Note: the PDK is modified. The flow below ran on IHP SG13G2 with a modified .lib file, in which the cells' delays, pin capacitances and power were randomly rescaled. The results are therefore not those of the original IHP SG13G2. The other PDK files (.lef, .gds, wire RC) are unchanged.

## config.mk

```make
export PLATFORM = ihp-sg13g2
export DESIGN_NAME = nios_dct_packer
export DESIGN_NICKNAME = d
export VERILOG_FILES = /design/src/rtl/nios_dct_packer.sv
export SDC_FILE = /design/constraint.sdc
export NUM_CORES = 1
export LEC_CHECK = 0
export ABC_AREA = 1
export BUFFER_PORTS_ARGS = -buffer_cell sg13g2_buf_1
export CAP_MARGIN = 15
export CORE_MARGIN = 17
export CORE_UTILIZATION = 35
export CTS_CLUSTER_SIZE = 5
export DETAILED_ROUTE_END_ITERATION = 10
export GPL_TIMING_DRIVEN = 1
export LIB_FILES = /design/modified/sg13g2_stdcell_typ_1p20V_25C.lib
export PLACE_DENSITY = 0.52
export SYNTH_ARGS = -nofsm -noshare
export SYNTH_HDL_FRONTEND = slang
export SYNTH_SLANG_ARGS = --single-unit
```

## constraint.sdc

```tcl
create_clock -name clk -period 3.2 [get_ports clk]
set_input_delay 0.96 -clock clk [delete_from_list [all_inputs] [get_ports clk]]
set_output_delay 0.96 -clock clk [all_outputs]
set_load 0.03 [all_outputs]
```

## src/rtl/nios_dct_packer.sv

```systemverilog
// Packs 2-bit trace codes into 30-bit words of up to 15 entries and hands each
// word to the OCI trace consumer through a single valid/ready holding register.
module nios_dct_packer #(
   parameter int unsigned ENTRY_W = 2,
   parameter int unsigned DEPTH   = 15
) (
   input  logic                       clk,
   input  logic                       reset,
   input  logic                       trace_enable,
   input  logic                       dct_in_valid,
   input  logic [ENTRY_W-1:0]         dct_in,
   input  logic                       flush,
   input  logic                       out_ready,
   output logic                       out_valid,
   output logic [ENTRY_W*DEPTH-1:0]   dct_buffer,
   output logic [3:0]                 dct_count,
   output logic                       overflow,
   input  logic                       overflow_clr
);

   localparam int unsigned BUF_W = ENTRY_W * DEPTH;
   localparam int unsigned CNT_W = 4;
   localparam int unsigned SH_W  = 8;

   logic [BUF_W-1:0] acc, acc_n, appended, a_acc, load_buf;
   logic [CNT_W-1:0] acc_cnt, cnt_n, a_cnt, load_cnt;
   logic [SH_W-1:0]  shamt;
   logic             flush_pend, pend_n, te_q;
   logic             accept, hold_free, flush_req, pend, full, load, ovf_set;

   assign accept    = trace_enable & dct_in_valid;
   assign hold_free = ~out_valid | out_ready;
   assign flush_req = flush | (te_q & ~trace_enable);
   assign pend      = flush_pend | flush_req;
   assign full      = (acc_cnt == CNT_W'(DEPTH - 1));
   assign shamt     = SH_W'(acc_cnt) * SH_W'(ENTRY_W);
   assign appended  = acc | (BUF_W'(dct_in) << shamt);

   // Append first, then decide between completion, flush, or drop.
   always_comb begin
      a_acc    = accept ? appended : acc;
      a_cnt    = accept ? acc_cnt + CNT_W'(1) : acc_cnt;
      acc_n    = acc;
      cnt_n    = acc_cnt;
      pend_n   = pend;
      load     = 1'b0;
      load_buf = a_acc;
      load_cnt = a_cnt;
      ovf_set  = 1'b0;
      if (accept && full) begin
         if (hold_free) begin
            load     = 1'b1;
            load_buf = appended;
            load_cnt = CNT_W'(DEPTH);
            acc_n    = '0;
            cnt_n    = '0;
            pend_n   = 1'b0;
         end else begin
            ovf_set  = 1'b1;
         end
      end else begin
         acc_n = a_acc;
         cnt_n = a_cnt;
         if (pend && hold_free) begin
            pend_n = 1'b0;
            if (a_cnt != '0) begin
               load  = 1'b1;
               acc_n = '0;
               cnt_n = '0;
            end
         end
      end
   end

   always_ff @(posedge clk or posedge reset) begin
      if (reset) begin
         acc        <= '0;
         acc_cnt    <= '0;
         flush_pend <= 1'b0;
         te_q       <= 1'b0;
         out_valid  <= 1'b0;
         dct_buffer <= '0;
         dct_count  <= '0;
         overflow   <= 1'b0;
      end else begin
         acc        <= acc_n;
         acc_cnt    <= cnt_n;
         flush_pend <= pend_n;
         te_q       <= trace_enable;
         overflow   <= ovf_set | (overflow & ~overflow_clr);
         if (load) begin
            out_valid  <= 1'b1;
            dct_buffer <= load_buf;
            dct_count  <= load_cnt;
         end else if (out_ready) begin
            out_valid  <= 1'b0;
         end
      end
   end

endmodule

```

## ihp-sg13g2_excerpts/config.mk

```make
# Some lines of ihp-sg13g2/config.mk
# The design's config.mk overrides what is set with ?=.
export DONT_USE_CELLS += \
sg13g2_lgcp_1 \
sg13g2_sighold \
sg13g2_slgcp_1 \
sg13g2_dfrbp_2
export IO_PLACER_V ?= Metal2
export IO_PLACER_H ?= Metal3
export MIN_ROUTING_LAYER    ?= Metal2
export MAX_ROUTING_LAYER    ?= Metal5
```

## ihp-sg13g2_excerpts/tech.lef

```lef
# Some lines of ihp-sg13g2/lef/sg13g2_tech.lef
LAYER Metal1
  TYPE ROUTING ;
  DIRECTION HORIZONTAL ;
  PITCH 0.42 ;
  WIDTH 0.16 ;
END Metal1
LAYER Metal2
  TYPE ROUTING ;
  DIRECTION VERTICAL ;
  PITCH 0.48 ;
  WIDTH 0.20 ;
END Metal2
LAYER Metal3
  TYPE ROUTING ;
  DIRECTION HORIZONTAL ;
  PITCH 0.42 ;
  WIDTH 0.20 ;
END Metal3
LAYER Metal4
  TYPE ROUTING ;
  DIRECTION VERTICAL ;
  PITCH 0.48 ;
  WIDTH 0.20 ;
END Metal4
LAYER Metal5
  TYPE ROUTING ;
  DIRECTION HORIZONTAL ;
  PITCH 0.42 ;
  WIDTH 0.20 ;
END Metal5
# Some lines of ihp-sg13g2/lef/sg13g2_stdcell.lef
SITE CoreSite
  CLASS CORE ;
  SIZE 0.48 BY 3.78 ;
END CoreSite
```

## ihp-sg13g2_excerpts/setRC.tcl

```tcl
# Some lines of ihp-sg13g2/setRC.tcl
# kohm/um and pF/um, for estimates until the routed wires are extracted.
set_layer_rc -layer Metal2 -resistance 2.53519E-03 -capacitance 1.69121E-04
set_layer_rc -layer Metal3 -resistance 1.54329E-03 -capacitance 1.82832E-04
set_layer_rc -layer Metal4 -resistance 6.31424E-04 -capacitance 1.66454E-04
set_layer_rc -layer Metal5 -resistance 6.84051E-04 -capacitance 8.57431E-05
set_wire_rc -signal -resistance 2.07259E-03 -capacitance 1.73072E-04
set_wire_rc -clock -resistance 2.48603E-03 -capacitance 1.44812E-04
```

## ihp-sg13g2_excerpts/modified/cells.lib

```liberty
/* modified .lib (not the original values) */
/* An excerpt, not the whole library; the values are the modified ones that the flow read. It holds,
   for a selection of cell families, the type with the most instances after synthesis (run 1). Some
   cells of the worst setup path after synthesis (run 1) are included. Delay tables are given for
   some arcs of that path, cut to the rows and columns near its slews and loads. Further tables are
   examples, with their first few index points only. Other cells, attributes and tables are omitted.
   */
/* /design/modified/sg13g2_stdcell_typ_1p20V_25C.lib (modified) */
library (sg13g2_stdcell_typ_1p20V_25C) {
  delay_model : table_lookup;
  capacitive_load_unit (1,pf);
  leakage_power_unit : "1pW";
  time_unit : "1ns";
  voltage_unit : "1V";
  nom_voltage : 1.2;
  power_lut_template (POWER_7x7ds1) {
    variable_1 : input_transition_time;
    variable_2 : total_output_net_capacitance;
  }
  lu_table_template (TIMING_DELAY_7x7ds1) {
    variable_1 : input_net_transition;
    variable_2 : total_output_net_capacitance;
  }
  power_lut_template (passive_POWER_7x1ds1) {
    variable_1 : input_transition_time;
  }
  cell (sg13g2_a21o_1) {
    area : 12.7008;
    cell_leakage_power : 178.874;
    pin (X) {
      direction : "output";
      function : "((A1*A2)+B1)";
      timing () {
        related_pin : "A1";
        timing_sense : positive_unate;
        timing_type : combinational;
        cell_rise (TIMING_DELAY_7x7ds1) {
          index_1 ("0.0186, 0.0966");
          index_2 ("0.001, 0.0234");
          values ( \
            "0.0549227, 0.102993", \
            "0.0793172, 0.127472" \
          );
        }
      }
    }
    pin (A1) {
      direction : "input";
      capacitance : 0.00255453;
      rise_capacitance : 0.00254738;
      fall_capacitance : 0.00256168;
    }
    pin (A2) {
      direction : "input";
      capacitance : 0.0026389;
      rise_capacitance : 0.00268031;
      fall_capacitance : 0.00259748;
    }
    pin (B1) {
      direction : "input";
      capacitance : 0.00247373;
      rise_capacitance : 0.0025342;
      fall_capacitance : 0.00241327;
    }
  }
  cell (sg13g2_buf_1) {
    area : 7.2576;
    cell_leakage_power : 67.2934;
    pin (X) {
      direction : "output";
      function : "A";
    }
    pin (A) {
      direction : "input";
      capacitance : 0.00271607;
      rise_capacitance : 0.00275128;
      fall_capacitance : 0.00268086;
    }
  }
  cell (sg13g2_buf_16) {
    area : 45.36;
    pin (X) {
      direction : "output";
      function : "A";
      timing () {
        related_pin : "A";
        timing_sense : positive_unate;
        timing_type : combinational;
        cell_rise (TIMING_DELAY_7x7ds1) {
          index_1 ("0.0186, 0.0966");
          index_2 ("0.001, 0.3744");
          values ( \
            "0.0324624, 0.0753664", \
            "0.0542938, 0.0978901" \
          );
        }
      }
    }
    pin (A) {
      direction : "input";
      capacitance : 0.0204599;
      rise_capacitance : 0.020803;
      fall_capacitance : 0.0201168;
    }
  }
  cell (sg13g2_dfrbpq_1) {
    area : 48.9888;
    cell_leakage_power : 546.252;
    pin (Q) {
      direction : "output";
      function : "IQ";
      timing () {
        related_pin : "CLK";
        timing_sense : non_unate;
        timing_type : rising_edge;
        cell_rise (TIMING_DELAY_7x7ds1) {
          index_1 ("0.0186, 0.0966, 0.174");
          index_2 ("0.001, 0.0234, 0.039");
          values ( \
            "0.118797, 0.168383, 0.201303", \
            "0.147351, 0.197374, 0.230382", \
            "0.16686, 0.21679, 0.24979" \
          );
        }
      }
    }
    pin (CLK) {
      direction : "input";
      capacitance : 0.00276968;
      rise_capacitance : 0.00296935;
      fall_capacitance : 0.00253673;
      internal_power () {
        rise_power (passive_POWER_7x1ds1) {
          index_1 ("0.0186, 0.0966, 0.174");
          values ( \
            "0.019111, 0.0184427, 0.0184883" \
          );
        }
      }
    }
    pin (D) {
      direction : "input";
      capacitance : 0.00141962;
      rise_capacitance : 0.00140953;
      fall_capacitance : 0.00142972;
    }
    pin (RESET_B) {
      direction : "input";
      capacitance : 0.00508666;
      rise_capacitance : 0.00509659;
      fall_capacitance : 0.00507838;
    }
    ff (IQ,IQN) {
      clear : "RESET_B'";
      clocked_on : "CLK";
      next_state : "D";
    }
  }
  cell (sg13g2_inv_1) {
    area : 5.4432;
    cell_leakage_power : 57.3329;
    pin (Y) {
      direction : "output";
      function : "!(A)";
    }
    pin (A) {
      direction : "input";
      capacitance : 0.00275275;
      rise_capacitance : 0.00280243;
      fall_capacitance : 0.00270308;
    }
  }
  cell (sg13g2_inv_8) {
    area : 18.144;
    pin (Y) {
      direction : "output";
      function : "!(A)";
      timing () {
        related_pin : "A";
        timing_sense : negative_unate;
        timing_type : combinational;
        cell_rise (TIMING_DELAY_7x7ds1) {
          index_1 ("0.0186, 0.0966, 0.174");
          index_2 ("0.001, 0.1872");
          values ( \
            "0.0158417, 0.0820891", \
            "0.0291481, 0.123205", \
            "0.0355052, 0.155843" \
          );
        }
      }
    }
    pin (A) {
      direction : "input";
      capacitance : 0.0215527;
      rise_capacitance : 0.021938;
      fall_capacitance : 0.0211673;
    }
  }
  cell (sg13g2_nand2_2) {
    area : 10.8864;
    cell_leakage_power : 191.108;
    pin (Y) {
      direction : "output";
      function : "!(A*B)";
      internal_power () {
        related_pin : "B";
        rise_power (POWER_7x7ds1) {
          index_1 ("0.0186, 0.0966");
          index_2 ("0.001, 0.0468");
          values ( \
            "0.00648554, 0.00704615", \
            "0.00601228, 0.00658454" \
          );
        }
      }
    }
    pin (A) {
      direction : "input";
      capacitance : 0.00486471;
      rise_capacitance : 0.00494527;
      fall_capacitance : 0.00478416;
    }
    pin (B) {
      direction : "input";
      capacitance : 0.00497042;
      rise_capacitance : 0.00517851;
      fall_capacitance : 0.00476234;
    }
  }
  cell (sg13g2_nand3_1) {
    area : 9.072;
    pin (Y) {
      direction : "output";
      function : "!(A*B*C)";
      timing () {
        related_pin : "A";
        timing_sense : negative_unate;
        timing_type : combinational;
        cell_rise (TIMING_DELAY_7x7ds1) {
          index_1 ("0.0186, 0.0966, 0.174");
          index_2 ("0.001, 0.0234, 0.039");
          values ( \
            "0.0204949, 0.0715098, 0.106101", \
            "0.0394354, 0.105894, 0.141598", \
            "0.048834, 0.133218, 0.173036" \
          );
        }
      }
    }
    pin (A) {
      direction : "input";
      capacitance : 0.0025054;
      rise_capacitance : 0.00253669;
      fall_capacitance : 0.00247411;
    }
    pin (B) {
      direction : "input";
      capacitance : 0.00261826;
      rise_capacitance : 0.00270997;
      fall_capacitance : 0.00252654;
    }
    pin (C) {
      direction : "input";
      capacitance : 0.00259188;
      rise_capacitance : 0.00269722;
      fall_capacitance : 0.00248654;
    }
  }
  cell (sg13g2_nor2b_2) {
    area : 12.7008;
    cell_leakage_power : 148.941;
    pin (Y) {
      direction : "output";
      function : "!(A+!B_N)";
      timing () {
        related_pin : "A";
        timing_sense : negative_unate;
        timing_type : combinational;
        cell_rise (TIMING_DELAY_7x7ds1) {
          index_1 ("0.0186, 0.0966");
          index_2 ("0.001, 0.0468");
          values ( \
            "0.0236559, 0.128527", \
            "0.0395051, 0.155727" \
          );
        }
      }
      internal_power () {
        related_pin : "B_N";
        rise_power (POWER_7x7ds1) {
          index_1 ("0.0186, 0.0966");
          index_2 ("0.001, 0.0468, 0.078");
          values ( \
            "0.0103613, 0.0109509, 0.0109274", \
            "0.0101922, 0.0107603, 0.0107657" \
          );
        }
      }
    }
    pin (A) {
      direction : "input";
      capacitance : 0.00691941;
      rise_capacitance : 0.00711014;
      fall_capacitance : 0.0067287;
    }
    pin (B_N) {
      direction : "input";
      capacitance : 0.00327017;
      rise_capacitance : 0.00332452;
      fall_capacitance : 0.00321582;
    }
  }
  cell (sg13g2_o21ai_1) {
    area : 9.072;
    cell_leakage_power : 162.099;
    pin (Y) {
      direction : "output";
      function : "!((A1+A2)*B1)";
      timing () {
        related_pin : "A1";
        timing_sense : negative_unate;
        timing_type : combinational;
        cell_rise (TIMING_DELAY_7x7ds1) {
          index_1 ("0.0186, 0.0966, 0.174");
          index_2 ("0.001, 0.0234");
          values ( \
            "0.0701836, 0.234808", \
            "0.100116, 0.268834", \
            "0.119578, 0.297953" \
          );
        }
      }
    }
    pin (A1) {
      direction : "input";
      capacitance : 0.00273096;
      rise_capacitance : 0.00280599;
      fall_capacitance : 0.00265593;
    }
    pin (A2) {
      direction : "input";
      capacitance : 0.00270589;
      rise_capacitance : 0.00285731;
      fall_capacitance : 0.00255446;
    }
    pin (B1) {
      direction : "input";
      capacitance : 0.0025998;
      rise_capacitance : 0.00267269;
      fall_capacitance : 0.00252691;
    }
  }
  cell (sg13g2_xnor2_1) {
    area : 14.5152;
    cell_leakage_power : 216.191;
    pin (Y) {
      direction : "output";
      function : "!(A^B)";
      timing () {
        related_pin : "A";
        timing_sense : non_unate;
        timing_type : combinational;
        cell_rise (TIMING_DELAY_7x7ds1) {
          index_1 ("0.0186, 0.0966");
          index_2 ("0.001, 0.0234, 0.039");
          values ( \
            "0.0402531, 0.137947, 0.204497", \
            "0.060634, 0.161751, 0.22857" \
          );
        }
      }
    }
    pin (A) {
      direction : "input";
      capacitance : 0.00618397;
      rise_capacitance : 0.00622048;
      fall_capacitance : 0.00614746;
    }
    pin (B) {
      direction : "input";
      capacitance : 0.00559714;
      rise_capacitance : 0.00562057;
      fall_capacitance : 0.00557371;
    }
  }
}
```

Results with the modified .lib:
; ---- Word level (Yosys, flattened, before mapping)
; Index checks and enable logic that the tools add are counted.
[totals]
out_inout_bits = 36
word_cells = 52
in_bits = 9
regBits = 72
[op_classes]
muxes = 25
add_sub_neg = 1
reduce_logical = 4
n_bitwise = 11
n_eq_ne = 2
shifts = 1
[op_table]
columns = operator, n
row1 = $mux W30, 7
row2 = $or A30 B30 Y30, 1
row3 = $shl A2 B5 Y30, 1
row4 = $mux W4, 7
row5 = $mux W1, 11
row6 = $add A4 B1 Y4 const B, 1
row7 = $eq A4 B4 Y1 const B, 1
row8 = $or A1 B1 Y1, 4
row9 = $reduce_bool A4 Y1, 1
row10 = $and A1 B1 Y1, 3
row11 = $not A1 Y1, 3
row12 = $logic_and A1 B1 Y1, 2
row13 = $ne A2 B2 Y1 const B, 1
row14 = $reduce_bool A2 Y1, 1

; ---- Longest topological paths before layout
; Gate-level depths: netlist (run 1).
[depth]
depth_word = 8
depth_mapped = 12
depth_no_buf = 9

; ---- Worst setup path after synthesis (run 1)
; No wires, ideal clock.
[synth_path]
kind = input to register
start = input dct_in_valid
end = register acc[12]
n_path_buf = 3
stages = 12
slack_ps = 1606
setup_time_ps = 89
arrival_time_ps = 1505
t_required_ps = 3111
path_cell_list = nand2_2 -> nor2b_2 -> nand2_1 -> nand2_1 -> nand2_2 -> nand3_1 -> buf_2 -> nand3_1 -> buf_4 -> inv_8 -> buf_16 -> nor2_2
[synth_between]
elab_chain_cells = 6
word_cells_on_any_way = 9
cone_classes = 1 x eq/ne / 5 x mux / 1 x bitwise / 2 x reduce/logical
[synth_lines]
columns = element, line
row1 = start: declaration, 10  ; input logic dct_in_valid,
row2 = $and A1 B1 Y1 *, 31  ; assign accept = trace_enable & dct_in_valid;
row3 = $mux W4, 42  ; a_cnt = accept ? acc_cnt + CNT_W'(1) : acc_cnt;
row4 = $reduce_bool A4 Y1, 66  ; if (a_cnt != '0) begin
row5 = $mux W30, 66
row6 = $mux W30, 64  ; if (pend && hold_free) begin
row7 = $mux W30, 50  ; if (accept && full) begin
row8 = end signal: assignment, 86  ; acc <= acc_n;
row9 = end: declaration, 25  ; logic [BUF_W-1:0] acc, acc_n, appended, a_acc, load_buf;
; Mark *: on every way between the ends. The rest lies on a longest branch, timed or not.
; A chain may end at the register's enable or synchronous reset.

; ---- Worst setup path in the final report (run 1)
[layout_path]
start = input trace_enable
end = register acc[27]
[layout_between]
elab_chain_cells = 7
word_cells_on_any_way = 14
cone_classes = 1 x eq/ne / 5 x mux / 5 x bitwise / 3 x reduce/logical
[layout_lines]
columns = element, line
row1 = start: declaration, 9  ; input logic trace_enable,
row2 = "parallel branches: the longest is 7 deep, another holds $mux W30", -
; Parallel ways; which one is timed is not known.

; ---- Use of the excerpt's cells after synthesis (run 1)
[synth_cells_by_type]
columns = cell, n, area_um2
row1 = dfrbpq_1, 72, 3527.2
row2 = nand2_2, 62, 675.0
row3 = inv_1, 33, 179.6
row4 = nor2b_2, 27, 342.9
row5 = a21o_1, 26, 330.2
row6 = nand3_1, 13, 117.9
row7 = buf_1, 9, 65.3
row8 = o21ai_1, 5, 45.4
row9 = buf_16, 3, 136.1
row10 = inv_8, 1, 18.1
row11 = xnor2_1, 1, 14.5
row12 = other types (13), 96, 956.2
row13 = all cells, 348, 6408.5

; ---- Cell delays on the worst setup path before layout (run 1)
; No wires, ideal clock.
[synth_launch]
kind = input to register
port_arrival_ns = 0.9600
[synth_arcs]
columns = cell, pins, edges, input_transition_ns, load_pF, arc_delay_ns, t_out_ns
row1 = nand2_2, B->Y, rise->fall, 0.0000, 0.0224, 0.0584, 1.0184
row2 = nor2b_2, A->Y, fall->rise, 0.0598, 0.0100, 0.0539, 1.0723
row3 = nand2_1, A->Y, rise->fall, 0.0507, 0.0072, 0.0543, 1.1266
row4 = nand2_1, A->Y, fall->rise, 0.0464, 0.0050, 0.0343, 1.1608
row5 = nand2_2, A->Y, rise->fall, 0.0296, 0.0076, 0.0366, 1.1974
row6 = nand3_1, A->Y, fall->rise, 0.0296, 0.0032, 0.0284, 1.2258
row7 = buf_2, A->X, rise->rise, 0.0273, 0.0184, 0.0504, 1.2762
row8 = nand3_1, A->Y, rise->fall, 0.0284, 0.0042, 0.0537, 1.3299
row9 = buf_4, A->X, fall->fall, 0.0494, 0.0639, 0.0702, 1.4001
row10 = inv_8, A->Y, fall->rise, 0.0363, 0.0624, 0.0428, 1.4429
row11 = buf_16, A->X, rise->rise, 0.0405, 0.0707, 0.0466, 1.4896
row12 = nor2_2, B->Y, rise->fall, 0.0187, 0.0014, 0.0156, 1.5052
[synth_capture]
arrival_time_ns = 1.5052
t_required_ns = 3.1109
slack_ns = 1.6057

Results with the modified .lib:
==> flow_summary.toml, run 1 <==
[status]
status = "finished, violations left"
violations = "fanout limit"

[sta]
maxSlewViolCount = 0
max_slew_margin = 0.820
final.setup.tns_ps = 0
hold_slack_ps = 208
fmax_mhz = 456
setup_viol = 0
final-hold-violation-count = 0
drv_fanout = 1
min_period_ps = 2190
min_period_over_period = 0.685
skew_ps = 2.88
worst_pin_slew_ps = 450
rsz0062_at_grt = "no"

[logic_synthesis]
netlist.area_leader.share = 0.550
synth_commonest_cells = "dfrbpq_1 (72), nand2_2 (62), nand4_1 (34)"
synth_area_per_cell_um2 = 18.4
synthFlopType = "dfrbpq_1"
ys_warn_count = 1
synth_most_common_cell = "dfrbpq_1"
ys_seq_area_frac = 0.550
synth_cells = 348
synth_area_um2 = 6410
yosys.area.top_type = "dfrbpq_1"
ys_ff_latch = 72
syn-num-nets = 357
yosysUniqueCellTypes = 24
synth_area_leaders = "dfrbpq_1 (55%), nand2_2 (11%), nand4_1 (5.8%)"

[power_and_ir_drop]
swShare = 0.148
power.total_w = 0.00322
p_per_area_nw_per_um2 = 455
p_int_w = 0.00275
power.switching_w = 0.000477
pwr-share-comb = 0.094
pwr-share-clk = 0.198
peakVddDrop_v = 0.00672
pwr-share-seq = 0.708
p_leak_nw = 681

[drt]
ant_nets = 0
routed_wl_um = 11000
routed.top_layer = "Metal4"
via_per_inst = 5.62
wire_per_inst_um = 25.3
wl_metal2_um = 5910
route.metal3.wl_um = 4960
drt-pass1-iter-count = 4
wl_metal4_um = 114
vias = 2441
drt_first_iter_violations = 117
drc_errors = 0

[setup_path]
cp-startpoint = "trace_enable"
cp_max_fo = 8
path_cells = "buf_1, nand2_2, nor2b_2, nand2_2, nand2_2, nand2_2, nand3_1, nand3_1, inv_8, buf_1, buf_1, buf_1, nor2b_2"
crit_family = "simple AND/OR/NAND/NOR gates"
cp_num_buf_inv = 5
timing.rr.start = "acc_cnt[2]"
cp.depth = 13
cp-endpoint = "acc[27]"
regToRegEndpoint = "acc[27]"
crit_path_max_incr_delay_ps = 380
crit_path_start_kind = "input pin"
r2r_slack_ps = 1600
worstPathRequired_ps = 3310
crit_path_end_kind = "register"
crit_type = "in2reg"
worst_path_max_delay_cell = "nand3_1"
cp.arrival_ps = 2300
rr_worst_depth = 12

[floorplan]
n_tap_cell = 0
start_util = 0.359
die_w_um = 169
dieArea_um2 = 28700
core_um2 = 17800
die_h_um = 169
top_level_ports = 45
fp-row-count = 35

[flow_run]
cap_violations = 0

[cts]
clk_latency_ps = 200
clk_pin_slew_ps = 20
cts_setup_buffers = 0
cts_root_buffer = "buf_4"
cts_made_buffers = 17
cts_resized = 0
htreeDepth = 4
cts_buffer_depth = 2
cts_tree = "built"
hold_buffers = 0
cts.sinks = 72

[place]
gp_congestion = 0.453
place.detailed.hpwl_um = 8640
port_buffers = 44
placed_cell_area_um2 = 6660

[worst_hold_path]
hp-class = "reg2reg"

[final_layout]
num-nets-final = 437
area_growth_pct = 10.6
drive_above_1_share = 0.265
fillers = 1133
fin_area_um2 = 7090
diodes = 0

[global_routing]
overflow = 0
antenna_found_initial = 0
grt_pass1_wl_um = 17900
grt_usage = 0.0561
grt_max_degree = 17
grt_pass1_vias = 2783
-- area by class of cell --
class,count,area (um^2),area share
sequential,72,3530,0.497
clock buffer,17,392,0.0553
inverter,35,205,0.0289
multi-input combinational,219,2320,0.327
clock inverter,8,43.5,0.00614
timing repair buffer,83,602,0.0850
-- power by group through the flow --
stage	Sequential, W	Clock [W]	Combinational (W)
6_report	0.00228	0.000639	0.000302
5_1_grt	0.00229	0.000689	0.000335
4_1_cts	0.00228	0.000653	0.000309
3_5_place_dp	0.00230	0	0.000308
3_3_place_gp	0.00229	0	0.000306
2_1_floorplan	0.00234	0	0.000239
-- worst reg2reg max path, stage delays in order (launching register included) --
cell and delay (ps):
dfrbpq_1 200, nand2_2 70, inv_1 80, nand2_1 70
nand2_1 40, nand2_2 40, nand3_1 80, nand3_1 380
inv_8 80, buf_1 120, buf_1 140, buf_1 160
nor2b_2 40
-- through the flow --
step | setup slack, ps | cells | util
final | 1010 | 434 | 0.397
after global routing | 856 | 434 | 0.397
after CTS | 1000 | 434 | 0.397
after detailed placement | 799 | 409 | 0.373
after global placement | 876 | 409 | 0.373
after floorplan | 918 | 348 | -
-- cell usage in the layout (no fill, tap or decap) --
| cell type | instances |
|---|---|
| buf_8 | 16 |
| buf_4 | 1 |
| a21oi_2 | 2 |
| inv_2 | 1 |
| o21ai_1 | 5 |
| dfrbpq_1 | 72 |
| buf_1 | 83 |
| inv_1 | 41 |
| xnor2_1 | 1 |
| nand2_1 | 27 |
| nor2_1 | 5 |
| a21oi_1 | 4 |
| nand2_2 | 62 |
| nand2b_1 | 4 |
| nor2b_2 | 27 |
| nor2b_1 | 2 |
| a21o_1 | 26 |
| nor3_1 | 2 |
| nand4_1 | 34 |
| nand3_1 | 13 |
| inv_8 | 1 |
| nor2_2 | 5 |
-- sequential cells by signal (all words and copies together) (netlist names) --
signal	cells
dct_count	4
acc	30
te_q	1
flush_pend	1
dct_buffer	30
out_valid	1
acc_cnt	4
overflow	1
-- layer usage --
layer	vias to the layer above	track usage
Metal5	-	0
Metal4	0	0
Metal3	10	0.0917
Metal2	1073	0.138
Metal1	1358	-
-- how the worst min path moves through the flow --
stage | from | end | slack (ps) | depth (start not counted)
after floorplan | acc[28] | acc[28] | 200 | 2
after detailed placement | dct_buffer[5] | dct_buffer[5] | 210 | 2
after CTS | dct_buffer[7] | dct_buffer[7] | 210 | 2
after global placement | dct_buffer[6] | dct_buffer[6] | 210 | 2
final | dct_buffer[7] | dct_buffer[7] | 210 | 2
after global routing | dct_buffer[19] | dct_buffer[19] | 220 | 2
-- logic make-up (layout without fill, tap and decap cells) --
kind of cell | after synthesis | count (layout) | share of synthesized area
simple gates | 181 | 181 | 0.291
flops | 72 | 72 | 0.550
buf+inv | 57 | 143 | 0.0875
compound gates | 37 | 37 | 0.0688
xor+xnor | 1 | 1 | 0.00227
(Power assumes the default switching activity.)
==> run 2: changes to the inputs <==
Settings changed: ABC_AREA 1 to 0, PLACE_DENSITY 0.52 to 0.55.
Clock period 3.2 ns to 1.85 ns, I/O delays scaled along.
Results with the modified .lib:
==> run 2 against run 1 <==
Effect of this change: the flow still finishes with violations (fanout limit); largest power group unchanged; register-to-register slack lost 900 ps; setup slack worse by 450 ps; clock skew hardly changed; sequential power up 70%; highest routed layer unchanged; sequential share of layout area is 6.5 points higher; hold slack improved by 4.0 ps.
==> flow_summary.toml, run 2 <==
[flow_run]
cap_violations = 0

[sta]
final.setup.tns_ps = 0
setup_viol = 0
drv_fanout = 1
max_slew_margin = 0.882
maxSlewViolCount = 0
fmax_mhz = 773
min_period_ps = 1290
hold_slack_ps = 212
rsz0062_at_grt = "no"
final-hold-violation-count = 0
skew_ps = 2.41
worst_pin_slew_ps = 296
min_period_over_period = 0.700

[floorplan]
dieArea_um2 = 25300
die_w_um = 159
core_um2 = 15100
fp-row-count = 32
top_level_ports = 45
n_tap_cell = 0
die_h_um = 159
start_util = 0.363

[status]
status = "finished, violations left"
violations = "fanout limit"

[worst_hold_path]
hp-class = "reg2reg"
hold_depth = 2

[logic_synthesis]
synth_cells = 233
synthFlopType = "dfrbpq_1"
synth_area_leaders = "dfrbpq_1 (64%), mux2_1 (11%), a21o_1 (7.2%)"
ys_warn_count = 1
synth_most_common_cell = "dfrbpq_1"
synth_area_per_cell_um2 = 23.5
yosys.area.top_type = "dfrbpq_1"
synth_area_um2 = 5480
ys_seq_area_frac = 0.643
syn-num-nets = 242
netlist.area_leader.share = 0.643
ys_ff_latch = 72
synth_commonest_cells = "dfrbpq_1 (72), mux2_1 (34), nor2b_1 (33)"
yosysUniqueCellTypes = 25

[setup_path]
crit_path_start_kind = "input pin"
cp.arrival_ps = 1400
rr_worst_depth = 7
crit_path_end_kind = "register"
cp_max_fo = 7
crit_type = "in2reg"
worstPathRequired_ps = 1960

[drt]
drc_errors = 0
drt-pass1-iter-count = 4
wire_per_inst_um = 27.6
ant_nets = 0
drt_first_iter_violations = 82
via_per_inst = 5.91
vias = 1866
routed_wl_um = 8730

[cts]
cts_tree = "built"
clk_pin_slew_ps = 20
cts_buffer_depth = 2
cts.sinks = 72
cts_root_buffer = "buf_4"
cts_resized = 0
hold_buffers = 0
htreeDepth = 4
cts_setup_buffers = 0
cts_made_buffers = 17
clk_latency_ps = 190

[place]
gp_congestion = 0.484
place.detailed.hpwl_um = 6460
port_buffers = 44

[final_layout]
fillers = 906
reg.largest.list = "acc: 30 flops, dct_buffer: 30 flops"
seq_area_um2 = 3530
diodes = 0
drive_above_1_share = 0.0633
final_common_cell = "dfrbpq_1"
final_cell_mix = "dfrbpq_1 (72), buf_1 (70), mux2_1 (34)"
area_growth_pct = 14.5
multiInputGateArea_um2 = 1770
num-nets-final = 319
fin_util = 0.416

[global_routing]
grt_max_degree = 17
grt_pass1_wl_um = 14400
grt_usage = 0.0509
antenna_found_initial = 0
overflow = 0
grt_pass1_vias = 2144

[power_and_ir_drop]
peakVddDrop_v = 0.00619
p_per_area_nw_per_um2 = 853
power.total_w = 0.00535
p_leak_nw = 561
[run 2: worst paths after layout]
path	start	to	slack [ps]
setup / recovery	trace_enable	dct_buffer[12]	560
hold reg to reg	acc[29]	acc[29]	210
setup reg to reg	acc_cnt[2]	dct_buffer[12]	700
max in group asynchronous	reset	acc[5]	970
min in group asynchronous	reset	acc[21]	540
hold / removal	acc[29]	acc[29]	210
[run 2: metal layers]
metal   GRT usage  routed length, um  vias to the layer above
Metal2      0.121               4390                      834
Metal3     0.0864               4240                       16
Metal1          -                  -                     1016
Metal5          0                  0                        -
Metal4          0                 91                        0
[run 2: cell families (layout without fill, tap and decap cells)]
| group | count (synthesis) | in the layout | synth area share |
|---|---|---|---|
| AOI/OAI and AO/OA | 40 | 40 | 0.0877 |
| muxes | 34 | 34 | 0.113 |
| and+or+nand+nor | 63 | 63 | 0.105 |
| buffers and inverters | 17 | 100 | 0.0328 |
| xor gates and xnor gates | 7 | 7 | 0.0185 |
| DFF | 72 | 72 | 0.643 |
[run 2: worst max-delay path: stages]
cell	delay (ps)
buf_1	70
nand2_2	50
or4_1	200
a221oi_1	120
buf_1	110
buf_1	80
buf_1	100
mux2_1	110
[run 2: power breakdown]
part,total [W],switching (W),internal [W]
Sequential,0.00388,0.0000226,0.00386
Clock,0.00109,0.000438,0.000654
Combinational,0.000383,0.000189,0.000193
Total,0.00535,0.000650,0.00470
[run 2: cell type report]
type | instances | share of cell area
clock buffer | 17 | 0.0625
clock inverter | 8 | 0.00694
inverter | 5 | 0.00463
multi-input combinational | 144 | 0.283
sequential | 72 | 0.562
timing repair buffer | 70 | 0.0810
[run 2: metrics by stage]
| stage | instance area [um^2] | cells | worst slack [ps] |
|---|---|---|---|
| detailed placement | 5840 | 291 | 341 |
| global placement | 5840 | 291 | 371 |
| floorplan | 5480 | 233 | 557 |
| global route | 6270 | 316 | 487 |
| finish | 6270 | 316 | 556 |
| CTS | 6270 | 316 | 550 |
==> run 3: changes to the inputs <==
Settings changed: PLACE_DENSITY 0.55 to 0.53.
Clock period 1.85 ns to 1.2 ns, I/O delays scaled along.
Results with the modified .lib:
==> run 3 against run 2 <==
Effect of this change: the flow still finishes with violations (fanout limit); sequential cell count stayed put; via count is 2.9% higher; die area stayed put; critical path type unchanged; highest routed layer unchanged.
==> flow_summary.toml, run 3 (synthesis gave the netlist of run 2 again) <==
[status]
status = "finished, violations left"
violations = "fanout limit"

[final_layout]
num-nets-final = 338
reg.largest.list = "acc: 30 flops, dct_buffer: 30 flops"
diodes = 0
final_cell_mix = "buf_1 (77), dfrbpq_1 (72), mux2_1 (34)"
fillers = 905
final_common_cell = "buf_1"
area_growth_pct = 19.0
drive_above_1_share = 0.0955

[power_and_ir_drop]
pwr-share-seq = 0.717
power.total_w = 0.00834
peakVddDrop_v = 0.0113
swShare = 0.122
pwr-share-comb = 0.080
power.switching_w = 0.00102
pwr-share-clk = 0.203
p_leak_nw = 546
p_int_w = 0.00732
p_per_area_nw_per_um2 = 1280

[cts]
cts_tree = "built"
cts_made_buffers = 17
cts.sinks = 72
clk_latency_ps = 200
cts_resized = 0
cts_setup_buffers = 0
cts_buffer_depth = 2
clk_pin_slew_ps = 20
cts_root_buffer = "buf_4"
htreeDepth = 4
hold_buffers = 0

[global_routing]
grt_usage = 0.0524
grt_pass1_vias = 2189
antenna_found_initial = 0
grt_max_degree = 17
overflow = 0
grt_pass1_wl_um = 14500

[worst_hold_path]
hp-class = "reg2reg"
min_from = "acc[29]"

[drt]
drt_first_iter_violations = 87
wire_per_inst_um = 26.4
ant_nets = 0
routed_wl_um = 8840
drc_errors = 0
via_per_inst = 5.73
vias = 1920
drt-pass1-iter-count = 4

[sta]
min_period_over_period = 0.816
setup_viol = 0
min_period_ps = 979
fmax_mhz = 1020
max_slew_margin = 0.916
final.setup.tns_ps = 0
final-hold-violation-count = 0
drv_fanout = 1
worst_pin_slew_ps = 211
maxSlewViolCount = 0
rsz0062_at_grt = "no"
layout_setup_ws_ps = 221
skew_ps = 2.80

[floorplan]
fp-row-count = 32
n_tap_cell = 0
start_util = 0.363
die_h_um = 159
core_um2 = 15100
die_w_um = 159
dieArea_um2 = 25300
top_level_ports = 45

[setup_path]
timing.rr.start = "acc_cnt[2]"
crit_path_start_kind = "input pin"
r2r_slack_ps = 260
crit_path_end_kind = "register"
cp-startpoint = "dct_in_valid"
cp-endpoint = "dct_buffer[7]"
regToRegEndpoint = "dct_buffer[7]"
rr_worst_depth = 6
crit_type = "in2reg"
cp_max_fo = 8
cp.arrival_ps = 1090
worstPathRequired_ps = 1310

[flow_run]
cap_violations = 0

[place]
place.detailed.hpwl_um = 6670
place_ws_ps = 10.5
port_buffers = 44
gp_congestion = 0.488
-- run 3: cell types whose count changed in the layout (fill, tap and decap cells not counted), sizes merged --
cell and delta:
buf +19
-- run 3: how the worst min path moves through the flow --
stage               to  cells past startpoint  slack, ps
2_1_floorplan  acc[28]                      2        200
5_1_grt        acc[29]                      2        230
6_report       acc[29]                      2        210
4_1_cts        acc[28]                      2        210
3_5_place_dp   acc[28]                      2        210
3_3_place_gp   acc[29]                      2        210
-- run 3: metrics by stage --
stage          hold slack (ps)  instance area, um^2  cells   util
5_1_grt                    226                 6520    335  0.432
6_report                   212                 6520    335  0.432
3_3_place_gp               208                 6090    310  0.403
2_1_floorplan              199                 5480    233      -
4_1_cts                    215                 6520    335  0.432
3_5_place_dp               210                 6090    310  0.403
-- run 3: metal layers --
| layer | share of wire | GRT usage | wire length (um) | vias to the layer above |
|---|---|---|---|---|
| Metal1 | - | - | - | 1065 |
| Metal2 | 0.50 | 0.125 | 4450 | 850 |
| Metal3 | 0.49 | 0.0887 | 4360 | 5 |
| Metal4 | 0.0031 | 0 | 27 | 0 |
| Metal5 | 0 | 0 | 0 | - |
-- run 3: power groups by stage --
stage	Clock (W)	Combinational, W	Sequential (W)
after floorplan	0	0.000422	0.00608
after global placement	0	0.000683	0.00601
after detailed placement	0	0.000681	0.00601
after CTS	0.00173	0.000683	0.00598
after global routing	0.00184	0.000726	0.00599
final	0.00169	0.000670	0.00598
-- run 3: worst max-delay path, stage by stage --
cell and delay [ps]:
buf_1 50, nand2_2 40, or4_1 200, a221oi_1 180
buf_4 110, buf_8 50, mux2_1 90
-- run 3: cell type report --
type | instances | area [um^2] | share of cell area
clock buffers | 17 | 392 | 0.0601
clock inverters | 8 | 43.5 | 0.00668
inverters | 5 | 29.0 | 0.00445
multi-input cells | 144 | 1770 | 0.272
flip-flops and latches | 72 | 3530 | 0.541
repair buffers | 89 | 757 | 0.116
